`src/rtl/reward_sequencer_pkg.sv`:
```
// Shared definitions for the lick-gated reward sequencer: state encoding,
// outcome codes and default timing parameters.
package reward_sequencer_pkg;

  localparam int unsigned MS_DIV_DEFAULT     = 1000;
  localparam int unsigned REFRACT_MS_DEFAULT = 500;
  localparam int unsigned CNT_W_DEFAULT      = 16;
  localparam int unsigned NUM_PORTS          = 4;
  localparam int unsigned WRONG_W            = 8;

  localparam logic [1:0] ST_IDLE    = 2'd0;
  localparam logic [1:0] ST_ARMED   = 2'd1;
  localparam logic [1:0] ST_REWARD  = 2'd2;
  localparam logic [1:0] ST_REFRACT = 2'd3;

  typedef enum logic [1:0] {
    OUT_NONE    = 2'd0,
    OUT_REWARD  = 2'd1,
    OUT_TIMEOUT = 2'd2,
    OUT_ABORT   = 2'd3
  } outcome_e;

  // One-hot mask selecting a lick/valve port.
  function automatic logic [NUM_PORTS-1:0] port_mask(input logic [1:0] port);
    return NUM_PORTS'(1) << port;
  endfunction

endpackage

```
`src/rtl/reward_sequencer_if.sv`:
```
// Host/lick/valve signal bundle between the trial controller and its environment.
interface reward_sequencer_if
  import reward_sequencer_pkg::*;
#(
  parameter int unsigned CNT_W = CNT_W_DEFAULT
);
  logic                 arm;
  logic [1:0]           arm_port;
  logic [CNT_W-1:0]     timeout_ms;
  logic                 abort;
  logic [NUM_PORTS-1:0] lick;
  logic [NUM_PORTS-1:0] valve_trig;
  logic                 busy;
  logic                 done;
  logic [1:0]           outcome;
  logic [WRONG_W-1:0]   wrong_licks;
  logic [CNT_W-1:0]     reward_count;

  modport master (
    output arm, arm_port, timeout_ms, abort, lick,
    input  valve_trig, busy, done, outcome, wrong_licks, reward_count
  );

  modport slave (
    input  arm, arm_port, timeout_ms, abort, lick,
    output valve_trig, busy, done, outcome, wrong_licks, reward_count
  );
endinterface

```
`src/rtl/reward_sequencer_ms_timer.sv`:
```
// Millisecond prescaler plus ms counter; expired rises on the tick where the
// count reaches limit. Shared by trial timeout and refractory timing.
module reward_sequencer_ms_timer #(
  parameter int unsigned MS_DIV = 1000,
  parameter int unsigned CNT_W  = 16
) (
  input  logic             clk,
  input  logic             reset_n,
  input  logic             clear,
  input  logic             enable,
  input  logic [CNT_W-1:0] limit,
  output logic             expired
);

  localparam int unsigned PW = (MS_DIV > 1) ? $clog2(MS_DIV) : 1;

  logic [PW-1:0]    presc;
  logic [CNT_W-1:0] ms_cnt;
  logic             tick_c;

  assign tick_c = enable && (presc == PW'(MS_DIV - 1));

  always_ff @(posedge clk or negedge reset_n) begin
    if (!reset_n) begin
      presc   <= '0;
      ms_cnt  <= '0;
      expired <= 1'b0;
    end else if (clear) begin
      presc   <= '0;
      ms_cnt  <= '0;
      expired <= 1'b0;
    end else if (enable) begin
      presc <= tick_c ? '0 : presc + 1'b1;
      if (tick_c) begin
        ms_cnt  <= ms_cnt + 1'b1;
        expired <= (CNT_W'(ms_cnt + 1'b1) == limit);
      end
    end
  end

endmodule

```
`src/rtl/reward_sequencer.sv`:
```
// Lick-gated reward controller: waits for a fresh lick on the armed port,
// fires one valve trigger, holds a refractory period and reports the outcome.
module reward_sequencer
  import reward_sequencer_pkg::*;
#(
  parameter int unsigned MS_DIV     = MS_DIV_DEFAULT,
  parameter int unsigned REFRACT_MS = REFRACT_MS_DEFAULT,
  parameter int unsigned CNT_W      = CNT_W_DEFAULT
) (
  input  logic              clk,
  input  logic              reset_n,
  reward_sequencer_if.slave bus
);

  logic [1:0]           state, state_d;
  logic [1:0]           port_q, port_d;
  logic [CNT_W-1:0]     timeout_q, timeout_d;
  logic [NUM_PORTS-1:0] lick_q;
  logic [NUM_PORTS-1:0] rise_c, port_mask_c, wrong_rise_c;
  logic [NUM_PORTS-1:0] valve_q, valve_d;
  logic                 busy_q;
  logic                 done_q, done_d;
  outcome_e             outcome_q, outcome_d;
  logic [WRONG_W-1:0]   wrong_q, wrong_d;
  logic [CNT_W-1:0]     count_q, count_d;
  logic                 timer_clear_c, timer_en_c, expired;
  logic [CNT_W-1:0]     timer_limit_c;

  assign rise_c       = bus.lick & ~lick_q;
  assign port_mask_c  = port_mask(port_q);
  assign wrong_rise_c = rise_c & ~port_mask_c;

  reward_sequencer_ms_timer #(
    .MS_DIV (MS_DIV),
    .CNT_W  (CNT_W)
  ) u_ms_timer (
    .clk     (clk),
    .reset_n (reset_n),
    .clear   (timer_clear_c),
    .enable  (timer_en_c),
    .limit   (timer_limit_c),
    .expired (expired)
  );

  // Next-state and next-output logic; abort beats reward beats timeout.
  always_comb begin
    state_d       = state;
    port_d        = port_q;
    timeout_d     = timeout_q;
    valve_d       = '0;
    done_d        = 1'b0;
    outcome_d     = outcome_q;
    wrong_d       = wrong_q;
    count_d       = count_q;
    timer_clear_c = 1'b0;
    timer_en_c    = 1'b0;
    timer_limit_c = timeout_q;

    case (state)
      ST_IDLE: begin
        if (bus.arm) begin
          state_d       = ST_ARMED;
          port_d        = bus.arm_port;
          timeout_d     = bus.timeout_ms;
          wrong_d       = '0;
          outcome_d     = OUT_NONE;
          timer_clear_c = 1'b1;
        end
      end
      ST_ARMED: begin
        timer_en_c = (timeout_q != '0);
        if (|wrong_rise_c) begin
          wrong_d = (wrong_q == '1) ? wrong_q : wrong_q + 1'b1;
        end
        if (bus.abort) begin
          state_d   = ST_IDLE;
          outcome_d = OUT_ABORT;
          done_d    = 1'b1;
        end else if (|(rise_c & port_mask_c)) begin
          state_d   = ST_REWARD;
          valve_d   = port_mask_c;
          count_d   = count_q + 1'b1;
          outcome_d = OUT_REWARD;
        end else if (timer_en_c && expired) begin
          state_d   = ST_IDLE;
          outcome_d = OUT_TIMEOUT;
          done_d    = 1'b1;
        end
      end
      ST_REWARD: begin
        state_d       = ST_REFRACT;
        timer_clear_c = 1'b1;
      end
      ST_REFRACT: begin
        timer_en_c    = 1'b1;
        timer_limit_c = CNT_W'(REFRACT_MS);
        if (bus.abort || expired) begin
          state_d = ST_IDLE;
          done_d  = 1'b1;
        end
      end
      default: state_d = ST_IDLE;
    endcase
  end

  always_ff @(posedge clk or negedge reset_n) begin
    if (!reset_n) begin
      state     <= ST_IDLE;
      port_q    <= '0;
      timeout_q <= '0;
      lick_q    <= '0;
      valve_q   <= '0;
      busy_q    <= 1'b0;
      done_q    <= 1'b0;
      outcome_q <= OUT_NONE;
      wrong_q   <= '0;
      count_q   <= '0;
    end else begin
      state     <= state_d;
      port_q    <= port_d;
      timeout_q <= timeout_d;
      lick_q    <= bus.lick;
      valve_q   <= valve_d;
      busy_q    <= (state_d != ST_IDLE);
      done_q    <= done_d;
      outcome_q <= outcome_d;
      wrong_q   <= wrong_d;
      count_q   <= count_d;
    end
  end

  assign bus.valve_trig   = valve_q;
  assign bus.busy         = busy_q;
  assign bus.done         = done_q;
  assign bus.outcome      = outcome_q;
  assign bus.wrong_licks  = wrong_q;
  assign bus.reward_count = count_q;

endmodule

```
`src/flat_wrapper.sv`:
```
// flat-port wrapper written by rule: the top's interface ports become plain ports
module reward_sequencer_flat import reward_sequencer_pkg::*;
#(
  parameter int unsigned MS_DIV     = MS_DIV_DEFAULT,
  parameter int unsigned REFRACT_MS = REFRACT_MS_DEFAULT,
  parameter int unsigned CNT_W      = CNT_W_DEFAULT
)
  (clk, reset_n, bus_arm, bus_arm_port, bus_timeout_ms, bus_abort, bus_lick, bus_valve_trig, bus_busy, bus_done, bus_outcome, bus_wrong_licks, bus_reward_count);
  reward_sequencer_if #(.CNT_W(CNT_W)) bus_i ();
  input  logic clk;
  input  logic reset_n;
  input wire logic [$bits(bus_i.arm)-1:0] bus_arm;
  input wire logic [$bits(bus_i.arm_port)-1:0] bus_arm_port;
  input wire logic [$bits(bus_i.timeout_ms)-1:0] bus_timeout_ms;
  input wire logic [$bits(bus_i.abort)-1:0] bus_abort;
  input wire logic [$bits(bus_i.lick)-1:0] bus_lick;
  output wire logic [$bits(bus_i.valve_trig)-1:0] bus_valve_trig;
  output wire logic [$bits(bus_i.busy)-1:0] bus_busy;
  output wire logic [$bits(bus_i.done)-1:0] bus_done;
  output wire logic [$bits(bus_i.outcome)-1:0] bus_outcome;
  output wire logic [$bits(bus_i.wrong_licks)-1:0] bus_wrong_licks;
  output wire logic [$bits(bus_i.reward_count)-1:0] bus_reward_count;
  assign bus_i.arm = bus_arm;
  assign bus_i.arm_port = bus_arm_port;
  assign bus_i.timeout_ms = bus_timeout_ms;
  assign bus_i.abort = bus_abort;
  assign bus_i.lick = bus_lick;
  assign bus_valve_trig = bus_i.valve_trig;
  assign bus_busy = bus_i.busy;
  assign bus_done = bus_i.done;
  assign bus_outcome = bus_i.outcome;
  assign bus_wrong_licks = bus_i.wrong_licks;
  assign bus_reward_count = bus_i.reward_count;
  reward_sequencer #(.MS_DIV(MS_DIV), .REFRACT_MS(REFRACT_MS), .CNT_W(CNT_W)) u_core (.clk(clk), .reset_n(reset_n), .bus(bus_i));
endmodule
```
`config.mk`:
```
export PLATFORM = ihp-sg13g2
export DESIGN_NAME = reward_sequencer_flat
export DESIGN_NICKNAME = d
export VERILOG_FILES = /design/src/rtl/reward_sequencer_pkg.sv /design/src/rtl/reward_sequencer_if.sv /design/src/rtl/reward_sequencer_ms_timer.sv /design/src/rtl/reward_sequencer.sv /design/src/flat_wrapper.sv
export SDC_FILE = /design/constraint.sdc
export NUM_CORES = 1
export LEC_CHECK = 0
export ABC_AREA = 1
export BUFFER_PORTS_ARGS = -buffer_cell sg13g2_buf_4
export CORE_MARGIN = 24
export CORE_UTILIZATION = 53
export CTS_BUF_LIST = sg13g2_buf_2
export DETAILED_ROUTE_END_ITERATION = 16
export HOLD_SLACK_MARGIN = 0.12
export PLACE_DENSITY = 0.79
export SLEW_MARGIN = 15
export SYNTH_ARGS = -nofsm -noshare
export SYNTH_HDL_FRONTEND = slang
export SYNTH_HIERARCHICAL = 1
export SYNTH_SLANG_ARGS = --single-unit
```
`constraint.sdc`:
```
create_clock -name clk -period 1.9 [get_ports clk]
set_clock_uncertainty 0.05 [all_clocks]
set_input_delay 0.095 -clock clk [delete_from_list [all_inputs] [get_ports clk]]
set_output_delay 0.095 -clock clk [all_outputs]
set_load 0.01 [all_outputs]
```
Yosys cells after proc, flatten, opt, wreduce, memory -nomap -nowiden
Cells that the tools add are included.
{ "word_totals": {"regBits": 83, "output_inout_bits": 32} }
{ "classes": {"add_sub_neg": 4, "eq_ne": 10, "shift": 1, "mux": 36, "bitwise": 6, "n_reduce_logical": 16} }
{ "op_table": {"columns": ["op", "n"], "rows": [
  ["$mux 16", 4],
  ["$add 16x1->16 const B", 2],
  ["$mux 10", 3],
  ["$mux 8", 3],
  ["$mux 2", 9],
  ["$eq 16x16->1", 1],
  ["$pmux 8 s2", 1],
  ["$reduce_bool 16->1", 1],
  ["$and 4x4->4", 3],
  ["$mux 4", 3],
  ["$add 10x1->10 const B", 1],
  ["$eq 10x10->1 const B", 1],
  ["$add 8x1->8 const B", 1],
  ["$eq 8x8->1 const B", 1],
  ["$mux 1", 8],
  ["$not 4->4", 2],
  ["$pmux 2 s4", 1],
  ["$reduce_bool 2->1", 4],
  ["$reduce_or 4->1", 2],
  ["$pmux 1 s2", 3],
  ["$reduce_and 3->1", 2],
  ["$eq 2x2->1 const B", 2],
  ["$ne 2x2->1 const B", 2],
  ["$ne 4x2->1 const B", 1],
  ["10 further kinds", 12]
]} }

Longest topological paths before layout
Gate-level depths: netlist of the first run.
{ "depth": {"word_depth": 8, "ltp_mapped": 17, "mapped_depth_nobuf": 16} }

Cells and area by module
Netlist of the first run, hierarchy kept.
{ "by_module_without_submodules": {"columns": ["module", "n_inst", "cells_per_inst", "area_each_um2"], "rows": [
  ["reward_sequencer", 1, 277, 4641.2],
  ["reward_sequencer_ms_timer", 1, 220, 2957.5]
]} }

Worst setup path after synthesis of the first run
OpenSTA, ideal clock, no wires.
{ "synth_timing": {"path_kind": "flip-flop to flip-flop", "from": "reg u_core.state[0]", "to": "reg u_core.u_ms_timer.expired", "setup_ps": 117, "arrival_ps": 1617, "required_ps": 1733, "setup_slack_ps": 115, "path_stages_with_launch": 17, "period_less_slack_ps": 1785, "path_cell_list": "dfrbpq_1 -> nand2_1 -> inv_1 -> a21o_1 -> nand2_1 -> nor3_1 -> nand3_1 -> nand2_1 -> nor2b_1 -> nand3_1 -> nor3_1 -> nand3_1 -> nor3_1 -> nand3_1 -> nor2b_1 -> nand3_1 -> nand2_1"} }
{ "synth_via": {"elab_cells_between_ends": 15, "cone_classes": "eq/ne (4); mux (6); reduce/logical (5)"} }
{ "synth_rtl": {"columns": ["element", "line", "text"], "rows": [
  ["start, declared", "reward_sequencer.sv:15", "logic [1:0] state, state_d;"],
  ["start signal, assigned", "reward_sequencer.sv:119", "state <= state_d;"],
  ["$eq 2x2->1 or $eq 2x1->1 (tied branches)", "reward_sequencer.sv:59", "case (state)"],
  ["$pmux 1 s2 (*)", "reward_sequencer.sv:59", null],
  ["named net u_core.timer_en_c", "reward_sequencer.sv:26", "logic timer_clear_c, timer_en_c, expired;"],
  ["$logic_and 1x1->1", "reward_sequencer_ms_timer.sv:21", "assign tick_c = enable && (presc == PW'(MS_DIV - 1));"],
  ["$reduce_bool 2->1 (no line)", null, null],
  ["$reduce_and 2->1 (no line) (*)", null, null],
  ["end signal, assigned", "reward_sequencer_ms_timer.sv:36", "expired <= (CNT_W'(ms_cnt + 1'b1) == limit);"],
  ["end, declared", "reward_sequencer_ms_timer.sv:12", "output logic expired"]
]} }
Mark *: on every way through the listed nets, which the timed path passes. The rest lies on a longest branch. The select of a mux whose other input is x is not followed.
A chain may end at the register's enable or synchronous reset.

Worst setup path in the final report of the first run
{ "layout_timing": {"from": "reg u_core.u_ms_timer.ms_cnt[0]", "to": "reg u_core.u_ms_timer.expired"} }
{ "layout_via": {"elab_chain_cells": 5} }
{ "layout_lines": {"columns": ["element", "line", "text"], "rows": [
  ["start, declared", "reward_sequencer_ms_timer.sv:18", "logic [CNT_W-1:0] ms_cnt;"],
  ["start signal, assigned", "reward_sequencer_ms_timer.sv:35", "ms_cnt <= ms_cnt + 1'b1;"],
  ["$add 16x1->16", "reward_sequencer_ms_timer.sv:36", null],
  ["$eq 16x16->1", "reward_sequencer_ms_timer.sv:36", null],
  ["$mux 1", "reward_sequencer_ms_timer.sv:34", "if (tick_c) begin"],
  ["$mux 1", "reward_sequencer_ms_timer.sv:32", "end else if (enable) begin"],
  ["$mux 1", "reward_sequencer_ms_timer.sv:28", "end else if (clear) begin"]
]} }
Every way passes these cells. The select of a mux whose other input is x is not followed.

==> reports/results.txt, run 1 <==
Status - finished, violations left
Failing checks - max-fanout violations
PnR worst setup slack - 0.0305 ns
Routed wire length - 14300 µm
Cts bufs inserted - 17
Per-cell routed wire length - 22.2 µm
CP Class - reg -> reg
Yosys cell types - 26
Most used cell, CP - nand3_1
Die width - 168 µm
Cell family with most CP delay - simple AND/OR/NAND/NOR gates
Clock transition at the registers of the reported paths - 0.08 ns
Finished Cell Area - 9420 µm²
Static leakage - 349 nW
Power Density - 500 nW/µm²
1st-pass router iterations - 4
Pwr Total - 0.00471 W
Clk pwr share - 12.4%
CTS root buf - buf_2
Int Pwr - 0.00350 W
Sequential element share of the synthesized area - 53.5%
RSZ-0062 raised after global routing - true
Max-fanout violation count - 1
Sw Share - 25.7%
Share of cells above drive strength 1 - 19.4%
Syn_nets - 523
Commonest non-fill, non-tap cell in the layout - nand2_1
WHS Path Cells - 4
Post-DP HPWL - 10800 µm
Worst path cell trace - nand3_1 -> nor3_2 -> nand4_1 -> nor3_2 -> nand3_1 -> buf_2 -> xnor2_1 -> nor2_1 -> nor3_1 -> nor2b_2 -> nand3_1 -> nand2_1
Initial antenna violation count - 0
Pre-CTS setup slack - 0.105 ns
Crit path capture type - register
Most frequent cells in the layout - nand2_1 (92), inv_1 (78), dfrbpq_1 (78)
Endpoint, Worst Hold - u_core/timeout_q[4]
Initial Util - 54.3%
Reg2reg start - u_core/u_ms_timer/ms_cnt[0]
Largest net degree at the start of global routing - 17
GRT Total Usage - 6.96%
Die area - 28100 µm²
R2R depth - 12
Core Box Area - 14000 µm²
Comb pwr share - 24.9%
FP Rows - 31
Syn Inst Count - 497
CTS tree - done
Tap Cells - 0
Antenna cells - 0
CP Buf/Inv Count - 1
I/O Pins - 58
Max Fclk - 535 MHz
Worst-skew pair later-pin latency - 0.35 ns
First-pass GRT wire length - 22500 µm
Vias in the first global route - 3648
Setup slack, reg-to-reg - 0.03 ns
Final Hold Vio Count - 0
Post-route antenna net violation count - 0
Vias/cell - 5.81
Clock Sinks - 83
Die Y - 168 µm
Slowest-stage cell, CP - dfrbpq_2
Cells after DPL - 579
Slew Limit Fails - 0
CP startpoint kind - register
Post-synthesis register bit count - 83
Initial DRC count - 241
Synthesized area - 7600 µm²
Final core utilization - 67.2%
CP Data Required Time - 2.08 ns
CTS H-tree lvls - 4
Worst-Margin Slew - 0.271 ns
Tcrit/Tclk final - 98.4%
Synth warn - 5
Max-Cap Viols - 0
Avg Synthesized Cell Area - 15.3 µm²
Via Count - 3749
Maximum root-to-sink buffer count - 2
Placed cell areas - 8610 µm²
Arrival time worst endpoint - 2.05 ns
Final Wtd Congestion - 0.518
PortBufs - 57
Total global routing overflow - 0
Worst reg2reg path endpoint - u_core/u_ms_timer/expired
Sequential share of power - 62.7%
CP peak stage delay - 0.22 ns
DRC viols - 0
# nets final - 660
Peak supply drop - 0.00794 V
Critical Path Fanout Max - 4
Min-delay src - bus_timeout_ms[4]
Area grow syn2layout - 23.9%
Slew HR - 89.2%
Min Tclk post-route - 1.87 ns
Hold WC Path Type - in -> reg
Final setup viols - 0
NetSw - 0.00121 W
Post-route non-filler standard cell count - 645
-- how the worst max path moves through the flow --
stage	cells after the start	from	to
floorplan	16	u_core/state[0]	u_core/u_ms_timer/expired
global placement	14	u_core/u_ms_timer/ms_cnt[0]	u_core/u_ms_timer/expired
detailed placement	16	u_core/state[0]	u_core/u_ms_timer/expired
CTS	16	u_core/state[0]	u_core/u_ms_timer/expired
global route	12	u_core/u_ms_timer/ms_cnt[0]	u_core/u_ms_timer/expired
finish	12	u_core/u_ms_timer/ms_cnt[0]	u_core/u_ms_timer/expired
-- kinds of logic (layout without fill, tap and decap cells) --
kind of cell / after synthesis / in the layout / share of synthesized area [%]
buffers and inverters: 78 / 226 / 6.09
AO/OA/AOI/OAI: 72 / 72 / 8.79
flip-flops: 83 / 83 / 53.5
AND/OR/NAND/NOR: 237 / 237 / 26.5
XOR/XNOR: 27 / 27 / 5.16
-- per-stage QoR --
stage | setup TNS (ns) | hold slack (ns)
finish | 0 | 0.241
global route | -0.174 | 0.191
CTS | 0 | 0.155
detailed placement | 0 | 0.141
global placement | 0 | 0.141
floorplan | 0 | 0.0772
-- worst reg2reg max path: stages, from the launching register on --
cell	delay, ns
dfrbpq_2	0.22
nand3_1	0.13
nor3_2	0.14
nand4_1	0.17
nor3_2	0.15
nand3_1	0.21
buf_2	0.15
xnor2_1	0.10
nor2_1	0.07
nor3_1	0.11
nor2b_2	0.13
nand3_1	0.08
nand2_1	0.04
-- power by group through the flow --
stage / Sequential [W] / Combinational (W) / Clock (W)
2_1_floorplan: 0.00299 / 0.000681 / 0
3_3_place_gp: 0.00298 / 0.00109 / 0
3_5_place_dp: 0.00300 / 0.00111 / 0
4_1_cts: 0.00295 / 0.00116 / 0.000597
5_1_grt: 0.00297 / 0.00131 / 0.000667
6_report: 0.00295 / 0.00117 / 0.000584
-- cells in the mapped netlist (all sizes together) --
| master | number | share of area (%) |
|---|---|---|
| a221oi | 2 | 0.38 |
| dfrbpq | 83 | 54 |
| nand4 | 6 | 0.86 |
| nand3 | 22 | 2.6 |
| xor2 | 6 | 1.1 |
| inv | 70 | 5.2 |
| o21ai | 48 | 5.7 |
| nand2 | 107 | 11 |
| nand2b | 9 | 1.1 |
| nor2b | 8 | 1.1 |
| xnor2 | 21 | 4.0 |
| a21o | 1 | 0.17 |
| buf | 8 | 0.86 |
| a21oi | 21 | 2.5 |
| nor4 | 4 | 0.57 |
| and3 | 1 | 0.17 |
| nor3 | 18 | 2.4 |
| nand3b | 6 | 1.0 |
| nor2 | 56 | 5.9 |
-- state kept, by name, indices dropped and copies added (netlist names) --
name	count
u_core/bus.busy	1
u_core/bus.done	1
u_core/bus.outcome	2
u_core/bus.reward_count	16
u_core/bus.valve_trig	4
u_core/bus.wrong_licks	8
u_core/lick_q	4
u_core/port_q	2
u_core/state	2
u_core/timeout_q	16
u_core/u_ms_timer/expired	1
u_core/u_ms_timer/ms_cnt	16
u_core/u_ms_timer/presc	10
-- what timing repair did --
action	in CTS	in global routing
setup buffers	0	6
endpoints found under the setup margin	0	1
hold endpoints to repair	47	4
hold buffers	26	4
resized for setup	0	15
-- routing by layer --
layer | vias up | share of wire, % | global-route usage, % | wire length [µm]
Metal1 | 1942 | - | - | -
Metal4 | 0 | 5.0 | 0.476 | 716
Metal2 | 1693 | 54 | 18.4 | 7760
Metal3 | 114 | 41 | 10.0 | 5860
Metal5 | - | 0 | 0 | 0
-- layout make-up --
| class | instances | area, µm² |
|---|---|---|
| clock inverters | 13 | 70.8 |
| repair buffers | 126 | 1610 |
| flip-flops and latches | 83 | 4080 |
| inverters | 70 | 397 |
| multi-input cells | 336 | 3110 |
| fillers | 661 | 4590 |
| clock buffers | 17 | 154 |
Note: power is estimated with default switching activity, not from simulation.
==> run 2: changes to the inputs <==
--- a/config.mk
+++ b/config.mk
@@ -5,14 +5,13 @@
 export SDC_FILE = /design/constraint.sdc
 export NUM_CORES = 1
 export LEC_CHECK = 0
-export ABC_AREA = 1
 export BUFFER_PORTS_ARGS = -buffer_cell sg13g2_buf_4
 export CORE_MARGIN = 24
-export CORE_UTILIZATION = 53
+export CORE_UTILIZATION = 54
 export CTS_BUF_LIST = sg13g2_buf_2
 export DETAILED_ROUTE_END_ITERATION = 16
 export HOLD_SLACK_MARGIN = 0.12
-export PLACE_DENSITY = 0.79
+export PLACE_DENSITY = 0.8
 export SLEW_MARGIN = 15
 export SYNTH_ARGS = -nofsm -noshare
 export SYNTH_HDL_FRONTEND = slang
==> reports/results.txt, run 2 <==
Static leakage - 349 nW (about the same)
Leading area contributor after synthesis - dfrbpq_1
Hold WC Path Type - in -> reg
# nets final - 615 (-6.8%)
Clock transition at the registers of the reported paths - 0.08 ns (about the same)
Post-synthesis register bit count - 83 (unchanged)
Post-DP HPWL - 11300 µm (+5.2%)
Slew HR - 84.8% (-4.4 points)
Antenna cells - 0 (unchanged)
Metal2 WL - 8470 µm (+9.2%)
Worst-skew pair later-pin latency - 0.34 ns (about the same)
Power Density - 522 nW/µm² (+4.4%)
Final Hold Vio Count - 0 (unchanged)
Initial DRC count - 318 (+32%)
Synth warn - 5 (unchanged)
Min Tclk post-route - 1.71 ns (-0.159 ns)
Final Wtd Congestion - 0.507 (-2.0%)
PortBufs - 57 (unchanged)
Die Y - 170 µm (+1.5%)
Status - finished, violations left
Tcrit/Tclk final - 90.0% (-8.4 points)
Most frequent cells in the layout - dfrbpq_1 (83), buf_4 (57), nor2_1 (43)
Metal3 wire length - 6140 µm (+4.8%)
FP Rows - 31 (unchanged)
Clk pwr share - 11.7% (-0.7 points)
Main area contributors after synthesis - dfrbpq_1 (50%), xnor2_1 (6.5%), mux2_1 (4.5%)
CP Data Required Time - 2.07 ns (about the same)
CTS H-tree lvls - 4 (unchanged)
Via Count - 3811 (+1.7%)
Most used DFF post-synth - dfrbpq_1
DRC viols - 0 (unchanged)
Crit path capture type - register
Max-fanout violation count - 1 (unchanged)
Share of cells above drive strength 1 - 14.2% (-5.2 points)
Avg Synthesized Cell Area - 17.4 µm² (+14%)
Max Fclk - 585 MHz (+9.3%)
Initial antenna violation count - 0 (unchanged)
Per-cell routed wire length - 25.5 µm (+15%)
Die area - 29000 µm² (+3.1%)
Final setup viols - 0 (unchanged)
Maximum root-to-sink buffer count - 2 (unchanged)
Yosys cell types - 35 (+35%)
CTS root buf - buf_2
Vias in the first global route - 3783 (+3.7%)
Arrival time worst endpoint - 1.88 ns (-0.17 ns)
Largest net degree at the start of global routing - 17 (unchanged)
Most common cell in the synthesized netlist - dfrbpq_1
NetSw - 0.00131 W (+8.2%)
Total global routing overflow - 0 (unchanged)
Commonest non-fill, non-tap cell in the layout - dfrbpq_1
Cts bufs inserted - 17 (unchanged)
CP Class - reg -> reg
Die width - 170 µm (+1.5%)
Pwr Total - 0.00505 W (+7.2%)
Vias/cell - 6.35 (+9.3%)
Peak supply drop - 0.00423 V (-47%)
I/O Pins - 58 (unchanged)
Comb pwr share - 28.0% (+3.1 points)
Metal4 Wirelength - 696 µm (-2.8%)
Area grow syn2layout - 19.8%
Fin Setup TNS - 0 ns (unchanged)
Syn_nets - 490 (-6.3%)
GRT Total Usage - 7.31% (+0.35 points)
Routed wire length - 15300 µm (+6.8%)
Core Box Area - 14300 µm² (+2.0%)
Sw Share - 26.0% (+0.23 points)
Quantity of gates resized following cts - 0 (unchanged)
Max-Cap Viols - 0 (unchanged)
Worst-Margin Slew - 0.381 ns (+0.110 ns)
Clock Sinks - 83 (unchanged)
CP startpoint kind - register
Final core utilization - 67.7% (+0.48 points)
Failing checks - max-fanout violations
Int Pwr - 0.00374 W (+6.9%)
First-pass GRT wire length - 24300 µm (+7.7%)
Slew Limit Fails - 0 (unchanged)
Initial Util - 56.5% (+2.3 points)
Tap Cells - 0 (unchanged)
1st-pass router iterations - 4 (unchanged)
Critical Path Fanout Max - 6 (+2)
# fillers - 678 (+2.6%)
Sequential share of power - 60.3% (-2.4 points)
Commonest cells in the netlist - dfrbpq_1 (83), nor2_1 (43), nand2_1 (37)
Syn Inst Count - 464 (-6.6%)
RSZ-0062 raised after global routing - false
Share of the synthesized area in the top cell type - 50.3% (-3.2 points)
Synthesized area - 8080 µm² (+6.3%)
Sequential element share of the synthesized area - 50.3% (-3.2 points)
Post-route antenna net violation count - 0 (unchanged)
CTS tree - done
## run 2: stage by stage
stage | hold WS [ns] | area (µm²) | setup WS, ns | instances
after detailed placement | 0.142 | 9030 | 0.105 | 544
after global routing | 0.121 | 9670 | 0.00539 | 600
after CTS | 0.155 | 9670 | 0.0860 | 599
after floorplan | 0.0772 | 8080 | 0.350 | 464
after global placement | 0.142 | 9030 | 0.192 | 544
final | 0.173 | 9670 | 0.190 | 600
## run 2: metal layers
metal	track usage (%)	part of all wire (%)	vias to the layer above
Metal5	0	0	-
Metal4	0.0312	4.5	0
Metal3	10.7	40	141
Metal2	19.5	55	1758
Metal1	-	-	1912
## run 2: layout make-up
type	instances	area, µm²	area share, %
Multi-Input combinational cell	348	3750	38.8
Inverter	15	81.6	0.844
Timing Repair Buffer	124	1550	16.0
Sequential cell	83	4070	42.0
Clock inverter	13	70.8	0.731
Clock buffer	17	154	1.59
## run 2: path summary, 6_finish.rpt
check | startpoint | slack, ns | cells past startpoint | endpoint
max in group asynchronous | reset_n | 0.88 | 5 | u_core/bus.reward_count[15]
min in group asynchronous | reset_n | 0.27 | 2 | u_core/lick_q[2]
hold reg to reg | u_core/bus.reward_count[14] | 0.26 | 1 | u_core/bus.reward_count[14]
setup / recovery | u_core/timeout_q[2] | 0.19 | 11 | u_core/u_ms_timer/ms_cnt[11]
setup reg to reg | u_core/timeout_q[2] | 0.19 | 11 | u_core/u_ms_timer/ms_cnt[11]
hold / removal | bus_lick[3] | 0.17 | 2 | u_core/lick_q[3]
## run 2: cell families after synthesis
| kind of cell | synth area share, % |
|---|---|
| AND/OR/NAND/NOR | 25.8 |
| multiplexers | 4.97 |
| XOR/XNOR | 10.2 |
| flip-flops | 50.3 |
| AO/OA/AOI/OAI | 5.48 |
| buffers and inverters | 3.17 |
## run 2: power groups by stage
stage / logic [W] / clock network [W] / registers [W]
2_1_floorplan: 0.000955 / 0 / 0.00304
3_3_place_gp: 0.00134 / 0 / 0.00306
3_5_place_dp: 0.00136 / 0 / 0.00309
4_1_cts: 0.00141 / 0.000601 / 0.00304
5_1_grt: 0.00155 / 0.000672 / 0.00308
6_report: 0.00141 / 0.000591 / 0.00304
## run 2: repair_timing
item                       CTS  global route
setup endpoints to repair    0             9
setup buffers                0             1
hold endpoints to repair    45             0
hold buffers                25             0
## run 2: critical path, stage by stage (launching register included)
cell and delay [ns]:
dfrbpq_1 0.21, nor4_1 0.21, nand4_1 0.25, o21ai_1 0.15, inv_1 0.11, nand4_1 0.10, nor4_2 0.05, buf_2 0.11
and3_1 0.12, nand3_1 0.07, xor2_1 0.11, nor2_1 0.04
==> run 3: changes to the inputs <==
==> constraint.sdc (replaced) <==
create_clock -name clk -period 1.9 [get_ports clk]
set_clock_uncertainty 0.05 [all_clocks]
set_input_delay 0.19 -clock clk [delete_from_list [all_inputs] [get_ports clk]]
set_output_delay 0.19 -clock clk [all_outputs]
set_load 0.01 [all_outputs]
==> reports/results.txt, run 3 (synthesized netlist as in run 2, its figures left out) <==
Slowest-stage cell, CP - nor4_2
Metal3 wire length - 6250 µm (+1.7%)
Total global routing overflow - 0 (unchanged)
Tcrit/Tclk final - 91.7% (+1.6 points)
Die width - 170 µm (unchanged)
PnR worst setup slack - 0.158 ns (-0.0312 ns)
Placed cell areas - 9010 µm² (-0.26%)
Final core utilization - 67.4% (-0.34 points)
GRT Total Usage - 7.04% (-0.27 points)
Postcts setup bufs - 0 (unchanged)
Worst-skew pair later-pin latency - 0.35 ns (about the same)
Tap Cells - 0 (unchanged)
CTS root buf - buf_2
Static leakage - 355 nW (+1.5%)
Worst-Margin Slew - 0.422 ns (+0.0414 ns)
First-pass GRT wire length - 23500 µm (-3.0%)
Worst path cell trace - nor4_1 -> nand4_1 -> o21ai_1 -> inv_1 -> nand4_1 -> nor4_2 -> nand2b_1 -> nor4_1 -> and4_1 -> a21o_1
Pwr Total - 0.00504 W (-0.13%)
Metal2 WL - 8050 µm (-5.0%)
DRC viols - 0 (unchanged)
Most frequent cells in the layout - dfrbpq_1 (83), buf_4 (57), nor2_1 (43)
Post-route antenna net violation count - 0 (unchanged)
CP startpoint kind - register
Via Count - 3681 (-3.4%)
Cts bufs inserted - 17 (unchanged)
CP peak stage delay - 0.29 ns (+0.04 ns)
Initial Util - 56.5% (unchanged)
CTS tree - done
Min Tclk post-route - 1.74 ns (+0.0312 ns)
Maximum root-to-sink buffer count - 2 (unchanged)
Finished Cell Area - 9630 µm² (-0.51%)
Clock transition at the registers of the reported paths - 0.10 ns (+0.02 ns)
Final Wtd Congestion - 0.509 (+0.35%)
# nets final - 610 (-0.81%)
Core Box Area - 14300 µm² (unchanged)
Routed wire length - 14700 µm (-3.8%)
Die area - 29000 µm² (unchanged)
Peak supply drop - 0.00476 V (+13%)
Slew HR - 83.2% (-1.6 points)
CP Data Required Time - 2.07 ns (about the same)
Antenna cells - 0 (unchanged)
Max-fanout violation count - 1 (unchanged)
Failing checks - max-fanout violations
Vias/cell - 6.19 (-2.6%)
Slew Limit Fails - 0 (unchanged)
Initial DRC count - 224 (-30%)
CTS H-tree lvls - 4 (unchanged)
CP Class - reg -> reg
Final setup viols - 0 (unchanged)
Fin Setup TNS - 0 ns (unchanged)
Final Hold Vio Count - 0 (unchanged)
Critical Path Fanout Max - 6 (unchanged)
RSZ-0062 raised after global routing - false
Arrival time worst endpoint - 1.91 ns (+0.03 ns)
Cell family with most CP delay - simple AND/OR/NAND/NOR gates
Pre-CTS setup slack - 0.114 ns (+0.00968 ns)
Die Y - 170 µm (unchanged)
PortBufs - 57 (unchanged)
Initial antenna violation count - 0 (unchanged)
Status - finished, violations left
Share of cells above drive strength 1 - 13.9% (-0.22 points)
Hold WC Path Type - in -> reg
FP Rows - 31 (unchanged)
Max-Cap Viols - 0 (unchanged)
Area grow syn2layout - 19.2%
I/O Pins - 58 (unchanged)
CP Buf/Inv Count - 1 (-1)
Per-cell routed wire length - 24.8 µm (-3.0%)
Post-DP HPWL - 11300 µm (-0.60%)
Largest net degree at the start of global routing - 17 (unchanged)
Max Fclk - 574 MHz (-1.8%)
Clock Sinks - 83 (unchanged)
Metal4 Wirelength - 409 µm (-41%)
Power Density - 524 nW/µm² (+0.37%)
1st-pass router iterations - 4 (unchanged)
Vias in the first global route - 3748 (-0.93%)
Commonest non-fill, non-tap cell in the layout - dfrbpq_1
Crit path capture type - register
## run 3: cell count changes in the layout (fill, tap and decap cells not counted), sizes merged
| cell | change |
|---|---|
| buf | -4 |
| dlygate4sd3 | -1 |
## run 3: worst reg2reg max path: cells and delay by family (launching register included)
family | cells | stage delay, ns
AO/OA/AOI/OAI | 2 | 0.18
buffers and inverters | 1 | 0.10
AND/OR/NAND/NOR | 7 | 1.06
flip-flops | 1 | 0.22
## run 3: cell type report
type,count,area [µm²]
Clock buffer,17,154
Inverter,15,81.6
Fill cell,659,4660
Sequential cell,83,4070
Clock inverter,13,70.8
Multi-Input combinational cell,348,3750
Timing Repair Buffer,119,1500
## run 3: layer usage
| metal | up-vias | GRT usage [%] | share of wire, % |
|---|---|---|---|
| Metal5 | - | 0 | 0.16 |
| Metal4 | 2 | 0 | 2.8 |
| Metal3 | 78 | 10.7 | 42 |
| Metal2 | 1701 | 18.3 | 55 |
| Metal1 | 1900 | - | - |
## run 3: final timing paths
path                                                to  depth (start not counted)                        start  slack (ns)
max                          u_core/u_ms_timer/expired                         10          u_core/timeout_q[7]        0.16
max in group asynchronous          u_core/timeout_q[2]                          5                      reset_n        0.81
max reg2reg                  u_core/u_ms_timer/expired                         10          u_core/timeout_q[7]        0.16
min                               u_core/timeout_q[11]                          4                      bus_arm        0.22
min reg2reg                u_core/bus.reward_count[15]                          1  u_core/bus.reward_count[15]        0.25
min in group asynchronous             u_core/lick_q[2]                          2                      reset_n        0.37
## run 3: per-stage QoR
step | hold slack (ns) | cells
finish | 0.216 | 595
global route | 0.179 | 595
CTS | 0.191 | 595
detailed placement | 0.236 | 541
global placement | 0.223 | 541
floorplan | 0.172 | 464
## run 3: power by group
group	switching, W	total (W)	internal [W]
logic	0.000695	0.00140	0.000708
clock network	0.000408	0.000604	0.000195
registers	0.000206	0.00304	0.00283
## run 3: repair_timing
action / 4_1_cts / 5_1_grt
hold endpoints to repair: 34 / 0
hold buffers: 24 / 0
resized for setup: 0 / 0
setup endpoints to repair: 0 / 3
